## src/rtl/affine_tap_sum.sv

```systemverilog
`default_nettype none
// ============================================================================
// Module   : affine_tap_sum
// Purpose  : Signed sum of the six affine-interpolation tap products, followed
//            by round, arithmetic shift and clip to the output sample width.
//            Three-stage valid/ready pipeline with a single global advance.
//            Optional macro AFFINE_TAP_SUM_SAT_CNT_EN adds a 16-bit saturating
//            counter (port sat_cnt) of clipped results handed downstream.
// Revision : 1.0  initial release
// ============================================================================
module affine_tap_sum #(
  parameter int IN_SIZE   = 8,
  parameter int PROD_SIZE = 14,
  parameter int ACC_SIZE  = 17,
  parameter int SHIFT     = 6,
  parameter int OUT_SIZE  = 8
) (
  input  logic                        clk,
  input  logic                        rst_n,
  input  logic                        in_valid,
  output logic                        in_ready,
  input  logic                        in_bypass,
  input  logic signed [IN_SIZE-1:0]   x_center,
  input  logic signed [PROD_SIZE-1:0] p0,
  input  logic signed [PROD_SIZE-1:0] p1,
  input  logic signed [PROD_SIZE-1:0] p2,
  input  logic signed [PROD_SIZE-1:0] p3,
  input  logic signed [PROD_SIZE-1:0] p4,
  input  logic signed [PROD_SIZE-1:0] p5,
  output logic                        out_valid,
  input  logic                        out_ready,
  output logic signed [OUT_SIZE-1:0]  y,
  output logic                        sat_flag
`ifdef AFFINE_TAP_SUM_SAT_CNT_EN
  ,
  output logic [15:0]                 sat_cnt
`endif
);

  localparam logic signed [ACC_SIZE-1:0] c_RND  = ACC_SIZE'(2 ** (SHIFT - 1));
  localparam logic signed [ACC_SIZE-1:0] c_YMAX = ACC_SIZE'(2 ** (OUT_SIZE - 1) - 1);
  localparam logic signed [ACC_SIZE-1:0] c_YMIN = ACC_SIZE'(-(2 ** (OUT_SIZE - 1)));

  // Sign-extend one tap product to the accumulator width.
  function automatic logic signed [ACC_SIZE-1:0] sx(input logic signed [PROD_SIZE-1:0] v);
    return {{(ACC_SIZE - PROD_SIZE){v[PROD_SIZE-1]}}, v};
  endfunction

  logic                        w_adv;
  logic signed [ACC_SIZE-1:0]  w_sa;
  logic signed [ACC_SIZE-1:0]  w_sb;
  logic signed [OUT_SIZE-1:0]  w_xc;
  logic signed [ACC_SIZE-1:0]  w_r;
  logic                        w_hi;
  logic                        w_lo;
  logic signed [OUT_SIZE-1:0]  w_y;

  // Stage 1 registers
  logic                        r_v1;
  logic signed [ACC_SIZE-1:0]  r_sa;
  logic signed [ACC_SIZE-1:0]  r_sb;
  logic                        r_byp1;
  logic signed [OUT_SIZE-1:0]  r_xc1;
  // Stage 2 registers
  logic                        r_v2;
  logic signed [ACC_SIZE-1:0]  r_acc;
  logic                        r_byp2;
  logic signed [OUT_SIZE-1:0]  r_xc2;
  // Stage 3 (output) registers
  logic                        r_out_valid;
  logic signed [OUT_SIZE-1:0]  r_y;
  logic                        r_sat;

  // Whole pipe moves together; it only stalls when a result is waiting.
  assign w_adv    = !r_out_valid || out_ready;
  assign in_ready = w_adv;

  // Taps 1 and 4 carry negative coefficients; products arrive as magnitudes.
  assign w_sa = sx(p0) - sx(p1) + sx(p2);
  assign w_sb = sx(p3) - sx(p4) + sx(p5);

  // Centre sample resized to the output width for the unfiltered path.
  if (OUT_SIZE > IN_SIZE) begin : g_xc_sext
    assign w_xc = OUT_SIZE'(x_center);
  end else begin : g_xc_trunc
    assign w_xc = x_center[OUT_SIZE-1:0];
  end

  // Normalise the rounded accumulator and clip to the signed output range.
  assign w_r  = r_acc >>> SHIFT;
  assign w_hi = (w_r > c_YMAX);
  assign w_lo = (w_r < c_YMIN);
  assign w_y  = w_hi ? c_YMAX[OUT_SIZE-1:0] :
                w_lo ? c_YMIN[OUT_SIZE-1:0] : w_r[OUT_SIZE-1:0];

  // Stage 1: split the six-tap sum into two three-term partial sums.
  always_ff @(posedge clk) begin
    if (!rst_n) begin
      r_v1   <= 1'b0;
      r_sa   <= '0;
      r_sb   <= '0;
      r_byp1 <= 1'b0;
      r_xc1  <= '0;
    end else if (w_adv) begin
      r_v1   <= in_valid;
      r_sa   <= w_sa;
      r_sb   <= w_sb;
      r_byp1 <= in_bypass;
      r_xc1  <= w_xc;
    end
  end

  // Stage 2: combine partial sums and add the half-LSB rounding offset.
  always_ff @(posedge clk) begin
    if (!rst_n) begin
      r_v2   <= 1'b0;
      r_acc  <= '0;
      r_byp2 <= 1'b0;
      r_xc2  <= '0;
    end else if (w_adv) begin
      r_v2   <= r_v1;
      r_acc  <= r_sa + r_sb + c_RND;
      r_byp2 <= r_byp1;
      r_xc2  <= r_xc1;
    end
  end

  // Stage 3: select bypass sample or clipped filter result, flag clipping.
  always_ff @(posedge clk) begin
    if (!rst_n) begin
      r_out_valid <= 1'b0;
      r_y         <= '0;
      r_sat       <= 1'b0;
    end else if (w_adv) begin
      r_out_valid <= r_v2;
      if (r_byp2) begin
        r_y   <= r_xc2;
        r_sat <= 1'b0;
      end else begin
        r_y   <= w_y;
        r_sat <= w_hi || w_lo;
      end
    end
  end

  assign out_valid = r_out_valid;
  assign y         = r_y;
  assign sat_flag  = r_sat;

`ifdef AFFINE_TAP_SUM_SAT_CNT_EN
  logic [15:0] r_sat_cnt;

  // Count clipped results as they are handed downstream; stick at all-ones.
  always_ff @(posedge clk) begin
    if (!rst_n) begin
      r_sat_cnt <= '0;
    end else if (r_out_valid && out_ready && r_sat && (r_sat_cnt != 16'hFFFF)) begin
      r_sat_cnt <= r_sat_cnt + 16'd1;
    end
  end

  assign sat_cnt = r_sat_cnt;
`endif

endmodule
`default_nettype wire

```

## config.mk

```make
export PLATFORM = ihp-sg13g2
export DESIGN_NAME = affine_tap_sum
export DESIGN_NICKNAME = d
export VERILOG_FILES = /design/src/rtl/affine_tap_sum.sv
export SDC_FILE = /design/constraint.sdc
export NUM_CORES = 1
export LEC_CHECK = 0
export BUFFER_PORTS_ARGS = -buffer_cell sg13g2_buf_2
export CORE_MARGIN = 22
export CORE_UTILIZATION = 40
export CTS_CLUSTER_DIAMETER = 60
export DETAILED_ROUTE_END_ITERATION = 16
export PLACE_DENSITY = 0.72
export SLEW_MARGIN = 20
export SYNTH_ARGS = -nofsm -noshare
export SYNTH_HDL_FRONTEND = slang
export SYNTH_SLANG_ARGS = --single-unit
export TNS_END_PERCENT = 10
```

## constraint.sdc

```tcl
create_clock -name clk -period 2.45 [get_ports clk]
set_input_delay 0.49 -clock clk [delete_from_list [all_inputs] [get_ports clk]]
set_output_delay 0.49 -clock clk [all_outputs]
set_load 0.01 [all_outputs]
```

==> results.cfg, run 1 <==
[placement]
detailed_place.area_um2 = 15300
preCtsSetupSlack_ns = -0.318
dpl.hpwl_um = 21900
place_congestion = 0.536
placedCellCount = 1364
portBuffers = 107

[logic_synthesis]
yosysTopAreaCell = dfrbpq_1
synth.top_cell.area_share = 0.266
synth.distinct_cells = 36
synth.top_cells.by_count = nand2_1 (188), nor2_1 (129), o21ai_1 (114), a21oi_1 (108), xnor2_1 (87)
synthesis.yosys.warnings = 1
synth_most_common_cell = nand2_1
synthesized_area_per_cell_um2 = 11.9
post_syn_area_um2 = 13500
synth_sequential_area_ratio = 0.266
yosys_register_bits = 73
yosys-top-cells-area = dfrbpq_1 (27%), nand2_1 (10%), xnor2_1 (9.4%)
synthFlopType = dfrbpq_1
synthesis.instances = 1130

[route]
drtAntennaViolNets = 0
dr.first_iter.drc_count = 309
detail_route.wl_per_cell_um = 19.1
drc_errors = 0
post_drt_via_cell_ratio = 5.59
route.vias.total = 7866
drtPass1Iterations = 5
drt-total-wl_um = 26800

[grt]
track_usage = 0.0677
largest_net_degree_at_the_start_of_global_routing = 17
grt_pass1_wl_um = 43200
via_count_of_the_first_global_routing_pass = 7612
remaining_global_route_overflow = 0
grt_antenna_before_repair = 0

[power_and_ir_drop]
vdd.ir_drop.worst_uv = 7840
total_power_per_unit_cell_area_nw_per_um2 = 302
power.leakage_nw = 1120

[timing]
timing.hold.ws_ns = 0.295
rsz0062_at_grt = true
drv_fanout = 1
final.setup_skew_ns = 0.00639
timing.setup.tns_ns = 0
share_of_the_clock_period_used_by_the_worst_path = 0.995
timing.slew.headroom = 0.853
max_freq_mhz = 410
timing.final.setup_violations = 0
finalHoldViolations = 0
layout_min_cycle_time_ns = 2.44
worst_setup_slack_after_layout_ns = 0.0114
final_max_slew_viol_count = 0
measured_slew_at_the_worst_slew_check_pin_ns = 0.369

[min_path]
timing.hold.worst.class = flop to flop
startpoint_of_the_most_critical_hold_path = r_v1

[final_layout]
area_growth_pct = 21.2
final_layout_size_suffix_gt1_frac = 0.114
antenna_diodes = 0
final_cell_count_no_fill = 1406
finalNetCount = 1498
fillCellCount = 2050
postLayoutCellArea_um2 = 16300

[die]
design.core.area_um2 = 33200
rows = 48
effective_utilization_at_floorplan = 0.406
dieWidth_um = 227
fp.dieH_um = 227
ioPinCount = 108
die-area_um2 = 51700
n_tap_cell = 0

[flow_run]
max-cap-violations = 0

[setup_path]
cp_data_required_time_ns = 2.63
worst_setup_path_end_kind = flop
startpoint_type = input port
setup.worst_path.start = p5[1]
worst-path-max-fanout = 5
critPathKind = input port to flop
rr_startpoint = r_sa[1]
critical_path_arrival_ns = 2.61

[clock_network]
cts_tree = done
numClockSinks = 73
cts_h_tree_depth = 4
cts_made_buffers = 17
clock_latency_ns = 0.29
clock_tree_buffer_depth = 2
clock_transition_at_path_regs_ns = 0.03
cts.root.buffer_cell = buf_8
ctsHoldBuffers = 0

[status]
violations = fanout limit
outcome = finished, violations left
-- final timing paths --
path	slack [ns]	depth (start not counted)	to
max	0.01	19	r_sb[9]
min	0.30	2	r_v1
max reg2reg	0.38	14	r_acc[16]
min reg2reg	0.30	2	r_v1
-- registers in the layout, indices dropped and copies added (netlist names) --
name / flops
r_xc1: 8
r_xc2: 8
r_byp1: 1
r_acc: 11
r_sb: 16
r_v2: 1
r_v1: 1
out_valid: 1
r_sa: 16
r_byp2: 1
sat_flag: 1
y: 8
-- cell usage in the layout (no fill, tap or decap), types with 11 or more instances in the layout --
cell type,instances
buf_1,137
nor2b_1,25
inv_1,47
a221oi_1,20
a21oi_1,108
or2_1,17
nand2b_1,27
tiehi,73
o21ai_1,114
nand3_1,25
a21o_1,12
dfrbpq_1,73
buf_2,122
nor2_1,129
a22oi_1,15
buf_16,17
nand2_1,187
and2_1,18
xnor2_1,87
and3_1,11
nor3_1,49
xor2_1,28
-- cell type report --
type	count	area [um2]	area share
inverters	40	218	0.0133
clock buffers	17	749	0.0459
flip-flops and latches	73	3580	0.219
repair buffers	263	2220	0.136
multi-input cells	933	8990	0.551
clock inverters	7	38.1	0.00234
tie cells	73	530	0.0325
-- power breakdown --
part	switching, mW	total [mW]	internal [mW]
sequential	0.121	2.03	1.91
clock	0.412	1.40	0.984
combinational	0.811	1.50	0.684
total	1.34	4.92	3.58
-- per-stage QoR --
step                total power, mW   util
floorplan                      3.12      -
finish                         4.92  0.492
global placement               3.46  0.460
detailed placement             3.50  0.460
global route                   5.20  0.492
CTS                            4.92  0.484
-- worst max-delay path: stages --
cell      delay [ns]
buf_2           0.07
nor2_2          0.05
buf_1           0.07
and2_1          0.07
a221oi_1        0.23
nand2b_2        0.17
nand3_1         0.10
a221oi_1        0.16
buf_2           0.13
buf_1           0.09
nor4_1          0.05
buf_2           0.10
nor4_1          0.13
o21ai_1         0.14
and4_1          0.11
nor3_1          0.11
nand4_1         0.14
mux2_1          0.16
nand2_1         0.04
-- repair_timing --
| action | 4_1_cts | 5_1_grt |
|---|---|---|
| pin swaps | 2 | 55 |
| setup buffers | 0 | 18 |
| endpoints found under the setup margin | 2 | 15 |
| resized for setup | 0 | 16 |
-- cells by family (layout without fill, tap and decap cells) --
kind of cell | Yosys count | count (layout) | share of synthesized area
and+or+nand+nor | 539 | 539 | 0.334
AOI/OAI and AO/OA | 270 | 270 | 0.196
buffers and inverters | 123 | 327 | 0.0678
xor gates and xnor gates | 115 | 115 | 0.124
DFF | 73 | 73 | 0.266
muxes | 9 | 9 | 0.0121
other | 1 | 73 | 0.000539
-- metal layers --
layer	routed length (um)	up-vias	GRT usage
Metal1	-	4319	-
Metal2	14500	3393	0.172
Metal3	11600	154	0.106
Metal4	744	0	0.000171
Metal5	0	-	0
Note: power is estimated with default switching activity, not from simulation.
==> run 2, diff against run 1 <==
- CTS_BUF_LIST: not set -> sg13g2_buf_8
==> results.cfg, run 2 (synthesis results as in run 1) <==
[grt]
grt_antenna_before_repair = 0
largest_net_degree_at_the_start_of_global_routing = 17
grt_pass1_wl_um = 43300
track_usage = 0.0676
via_count_of_the_first_global_routing_pass = 7675
remaining_global_route_overflow = 0

[final_layout]
final_layout_size_suffix_gt1_frac = 0.119
layout_common_cells = nand2_1 (186), buf_1 (144), nor2_1 (128)
postLayoutCellArea_um2 = 16100
multi_input_area_um2 = 9010
biggestRegsByFlops = r_sa: 16 flops, r_sb: 16 flops, r_acc: 11 flops
area_growth_pct = 19.3
antenna_diodes = 0
most_frequent_standard_cell_in_the_layout_excluding_fill_and_tap_cells = nand2_1
fillCellCount = 2064
finalNetCount = 1507
ff_latch_area_um2 = 3580

[setup_path]
worst_setup_path_end_kind = flop
regToRegSetupSlack_ns = 0.38
rr_startpoint = r_sa[1]
worst_r2r_path_depth = 14
critPathKind = input port to flop
worst-path-max-fanout = 3
cp_data_required_time_ns = 2.56
timing.rr.end = r_acc[16]
startpoint_type = input port
critical_path_arrival_ns = 2.62

[timing]
max_freq_mhz = 397
final.setup_skew_ns = 0.00633
drv_fanout = 1
timing.slew.headroom = 0.858
final_max_slew_viol_count = 0
timing.setup.tns_ns = -0.180
measured_slew_at_the_worst_slew_check_pin_ns = 0.356
rsz0062_at_grt = true
share_of_the_clock_period_used_by_the_worst_path = 1.03
worst_setup_slack_after_layout_ns = -0.0658
timing.final.setup_violations = 5
layout_min_cycle_time_ns = 2.52
finalHoldViolations = 0

[status]
violations = fanout limit, setup timing
outcome = finished, violations left

[clock_network]
cts_made_buffers = 17
numClockSinks = 73
cts_h_tree_depth = 4
ctsHoldBuffers = 0
clock_tree_buffer_depth = 2
clock_transition_at_path_regs_ns = 0.03
cts_tree = done
cts.root.buffer_cell = buf_8
clock_latency_ns = 0.22

[die]
rows = 48
dieWidth_um = 227
effective_utilization_at_floorplan = 0.406
n_tap_cell = 0
fp.dieH_um = 227
design.core.area_um2 = 33200
ioPinCount = 108
die-area_um2 = 51700

[power_and_ir_drop]
power.leakage_nw = 1130
total_power_per_unit_cell_area_nw_per_um2 = 272
vdd.ir_drop.worst_uv = 7840

[placement]
detailed_place.area_um2 = 15300
portBuffers = 107
place_congestion = 0.536
dpl.hpwl_um = 21900

[route]
post_drt_via_cell_ratio = 5.58
dr.first_iter.drc_count = 354
drc_errors = 0
detail_route.wl_per_cell_um = 19.0
drt-total-wl_um = 26800
drtAntennaViolNets = 0
drtPass1Iterations = 4
route.vias.total = 7893

[min_path]
timing.hold.worst.class = flop to flop
hold-path-cell-count = 2
holdPathEnd = r_v1
startpoint_of_the_most_critical_hold_path = r_v1

[flow_run]
max-cap-violations = 0
==> run 2: cell count changes in the layout (fill, tap and decap cells not counted), moves of 2 or more <==
cell,delta
buf_8,+16
a21oi_2,+3
a21oi_1,-3
buf_2,+2
buf_16,-16
buf_1,+7
==> run 2: layer usage <==
metal | wire length [um] | up-vias | track usage | part of all wire
Metal4 | 741 | 0 | 0.000599 | 0.028
Metal1 | - | 4341 | - | -
Metal5 | 0 | - | 0 | 0
Metal3 | 11600 | 140 | 0.107 | 0.43
Metal2 | 14400 | 3412 | 0.170 | 0.54
==> run 2: through the flow <==
| stage | instances | utilization | power, mW | setup WS (ns) | hold slack [ns] |
|---|---|---|---|---|---|
| 5_1_grt | 1415 | 0.484 | 4.64 | -0.220 | 0.308 |
| 3_5_place_dp | 1364 | 0.460 | 3.50 | -0.318 | 0.287 |
| 4_1_cts | 1400 | 0.478 | 4.36 | 0.00140 | 0.296 |
| 2_1_floorplan | 1202 | - | 3.12 | -0.0474 | 0.273 |
| 3_3_place_gp | 1364 | 0.460 | 3.46 | -0.227 | 0.283 |
| 6_report | 1415 | 0.484 | 4.37 | -0.0658 | 0.295 |
==> run 2: power breakdown <==
part	total (mW)	switching [mW]	internal, mW
Clock	0.839	0.326	0.513
Sequential	2.03	0.119	1.91
Combinational	1.50	0.811	0.687
==> run 2: area by class of cell <==
cell class,instances,share of cell area
tie cells,73,0.0330
flip-flops and latches,73,0.223
repair buffers,272,0.142
clock inverters,7,0.00237
inverters,40,0.0136
clock buffers,17,0.0250
multi-input cells,933,0.561
==> run 2: worst max-delay path, cell delays in order <==
cell,delay [ns]
buf_16,0.05
nand2_2,0.05
a21o_1,0.12
a221oi_1,0.15
buf_2,0.12
nand2b_1,0.08
nand3_1,0.15
o21ai_1,0.13
nand4_1,0.19
buf_1,0.12
a221oi_1,0.24
o21ai_1,0.09
and3_1,0.11
mux2_1,0.14
nand4_1,0.14
and3_1,0.12
or3_1,0.14
==> run 2: what timing repair did <==
| item | in CTS | in global routing |
|---|---|---|
| hold endpoints to repair | 0 | 0 |
| setup endpoints to repair | 9 | 16 |
| gates cloned | 0 | 0 |
| setup buffers | 12 | 18 |
| gates resized for setup | 5 | 20 |
| pin swaps | 17 | 52 |
==> run 2: worst max-delay path by stage <==
stage	endpoint	cells past startpoint	slack [ns]	start
finish	r_sa[10]	17	-0.07	p2[1]
global route	r_sb[9]	19	-0.22	p3[1]
CTS	r_sb[15]	16	0.001	p5[1]
detailed placement	r_sa[14]	16	-0.32	p0[1]
global placement	r_sa[10]	16	-0.23	p0[1]
floorplan	r_sa[10]	15	-0.05	p0[1]
==> run 3, diff against run 2 <==
- RECOVER_POWER: not set -> 25
==> results.cfg, run 3 (synthesis results as in run 1) <==
[setup_path]
cp_data_required_time_ns = 2.56
critical_path_arrival_ns = 2.62
regToRegSetupSlack_ns = 0.38
timing.critical_path.to = r_sa[10]
worst-path-max-fanout = 3
path_buf_inv = 3
critical-path-max-stage-delay_ns = 0.24
timing.rr.end = r_acc[16]
path_delay_family = simple AND/OR/NAND/NOR gates
worst_r2r_path_depth = 14
critPathKind = input port to flop
crit_chain = buf_16 > nand2_2 > a21o_1 > a221oi_1 > buf_2 > nand2b_1 > nand3_1 > o21ai_1 > nand4_1 > buf_1 > a221oi_1 > o21ai_1 > and3_1 > mux2_1 > nand4_1 > and3_1 > or3_1
rr_startpoint = r_sa[1]
worst_setup_path_end_kind = flop
setup.worst_path.start = p2[1]
critical_path_depth = 17
startpoint_type = input port
worst_path_max_delay_cell = a221oi_1

[power_and_ir_drop]
vdd.ir_drop.worst_uv = 7840
p_int_mw = 3.10
power.switching_fraction = 0.288
power.share.combinational = 0.342
total_power_per_unit_cell_area_nw_per_um2 = 272
power.sequential.fraction = 0.465
power.leakage_nw = 1130
netSwitchingPower_mw = 1.26
power.clock.fraction = 0.192

[grt]
remaining_global_route_overflow = 0
via_count_of_the_first_global_routing_pass = 7675
grt_antenna_before_repair = 0
largest_net_degree_at_the_start_of_global_routing = 17
track_usage = 0.0676
grt_pass1_wl_um = 43300

[final_layout]
finalNetCount = 1507
most_frequent_standard_cell_in_the_layout_excluding_fill_and_tap_cells = nand2_1
final_layout_size_suffix_gt1_frac = 0.112
postLayoutCoreUtil = 0.483
layout_common_cells = nand2_1 (186), buf_1 (154), nor2_1 (128)
area_growth_pct = 19.2
postLayoutCellArea_um2 = 16000
final_cell_count_no_fill = 1415
antenna_diodes = 0
biggestRegsByFlops = r_sa: 16 flops, r_sb: 16 flops, r_acc: 11 flops
fillCellCount = 2072

[clock_network]
clock_tree_buffer_depth = 2
cts_tree = done
cts.root.buffer_cell = buf_8
clock_transition_at_path_regs_ns = 0.03
cts_h_tree_depth = 4
cts_made_buffers = 17
clock_latency_ns = 0.22
numClockSinks = 73

[flow_run]
max-cap-violations = 0

[die]
effective_utilization_at_floorplan = 0.406
dieWidth_um = 227
fp.dieH_um = 227
design.core.area_um2 = 33200
n_tap_cell = 0
ioPinCount = 108
die-area_um2 = 51700
rows = 48

[placement]
place_congestion = 0.536
dpl.hpwl_um = 21900
portBuffers = 107
detailed_place.area_um2 = 15300
placedCellCount = 1364

[status]
violations = fanout limit, setup timing
outcome = finished, violations left

[route]
drc_errors = 0
post_drt_via_cell_ratio = 5.59
drt-total-wl_um = 26800
drtPass1Iterations = 4
detail_route.wl_per_cell_um = 18.9
drtAntennaViolNets = 0
route.vias.total = 7911
dr.first_iter.drc_count = 388

[timing]
max_freq_mhz = 397
timing.final.setup_violations = 5
timing.slew.headroom = 0.858
layout_min_cycle_time_ns = 2.52
final.setup_skew_ns = 0.00627
rsz0062_at_grt = true
finalHoldViolations = 0
worst_setup_slack_after_layout_ns = -0.0662
timing.setup.tns_ns = -0.182
drv_fanout = 1
measured_slew_at_the_worst_slew_check_pin_ns = 0.356
timing.hold.ws_ns = 0.295
share_of_the_clock_period_used_by_the_worst_path = 1.03
final_max_slew_viol_count = 0

[min_path]
hold-path-cell-count = 2
timing.hold.worst.class = flop to flop
==> run 3: worst register-to-register path: stages, from the launching register on <==
cell and delay (ns):
dfrbpq_1 0.20, a22oi_1 0.07, or3_1 0.14, a22oi_1 0.17, o21ai_1 0.15, nor2_1 0.15, a21oi_1 0.07, a21o_1 0.13
a21oi_1 0.19, a21oi_1 0.11, or3_1 0.18, o21ai_1 0.11, a22oi_1 0.08, nor4_1 0.17, nor2_1 0.06
==> run 3: through the flow <==
stage	setup slack (ns)	power, mW
3_5_place_dp	-0.318	3.50
3_3_place_gp	-0.227	3.46
6_report	-0.0662	4.36
2_1_floorplan	-0.0474	3.12
5_1_grt	-0.220	4.64
4_1_cts	0.00140	4.36
==> run 3: worst min-delay path by stage <==
stage | start | endpoint | slack [ns]
2_1_floorplan | r_byp1 | r_byp1 | 0.27
3_3_place_gp | r_v1 | r_v1 | 0.28
3_5_place_dp | r_v1 | r_v1 | 0.29
4_1_cts | r_v1 | r_v1 | 0.30
5_1_grt | r_v1 | r_v1 | 0.31
6_report | r_v1 | r_v1 | 0.30
==> run 3: layer usage <==
| metal | up-vias | GRT usage | routed length, um |
|---|---|---|---|
| Metal1 | 4340 | - | - |
| Metal3 | 146 | 0.107 | 11600 |
| Metal4 | 0 | 0.000599 | 749 |
| Metal2 | 3425 | 0.170 | 14400 |
| Metal5 | - | 0 | 0 |
==> run 3: power groups by stage <==
stage,combinational (mW),clock (mW),sequential (mW)
floorplan,1.14,0,1.98
global placement,1.42,0,2.04
detailed placement,1.45,0,2.05
CTS,1.47,0.861,2.03
global route,1.68,0.903,2.05
finish,1.49,0.839,2.03
==> run 3: timing repair <==
action	CTS	global route
setup endpoints to repair	9	16
endpoints found under the hold margin	0	0
resized for setup	5	20
gates cloned	0	0
hold buffers	0	0
pin swaps	17	52
setup buffers	12	18
==> run 3: cell type report <==
class                   instances  area [um2]  share of cell area
clock buffers                  17         401              0.0250
clock inverters                 7        38.1             0.00238
inverters                      40         218              0.0136
multi-input cells             933        9010               0.562
flip-flops and latches         73        3580               0.223
tie cells                      73         530              0.0330
repair buffers                272        2270               0.141
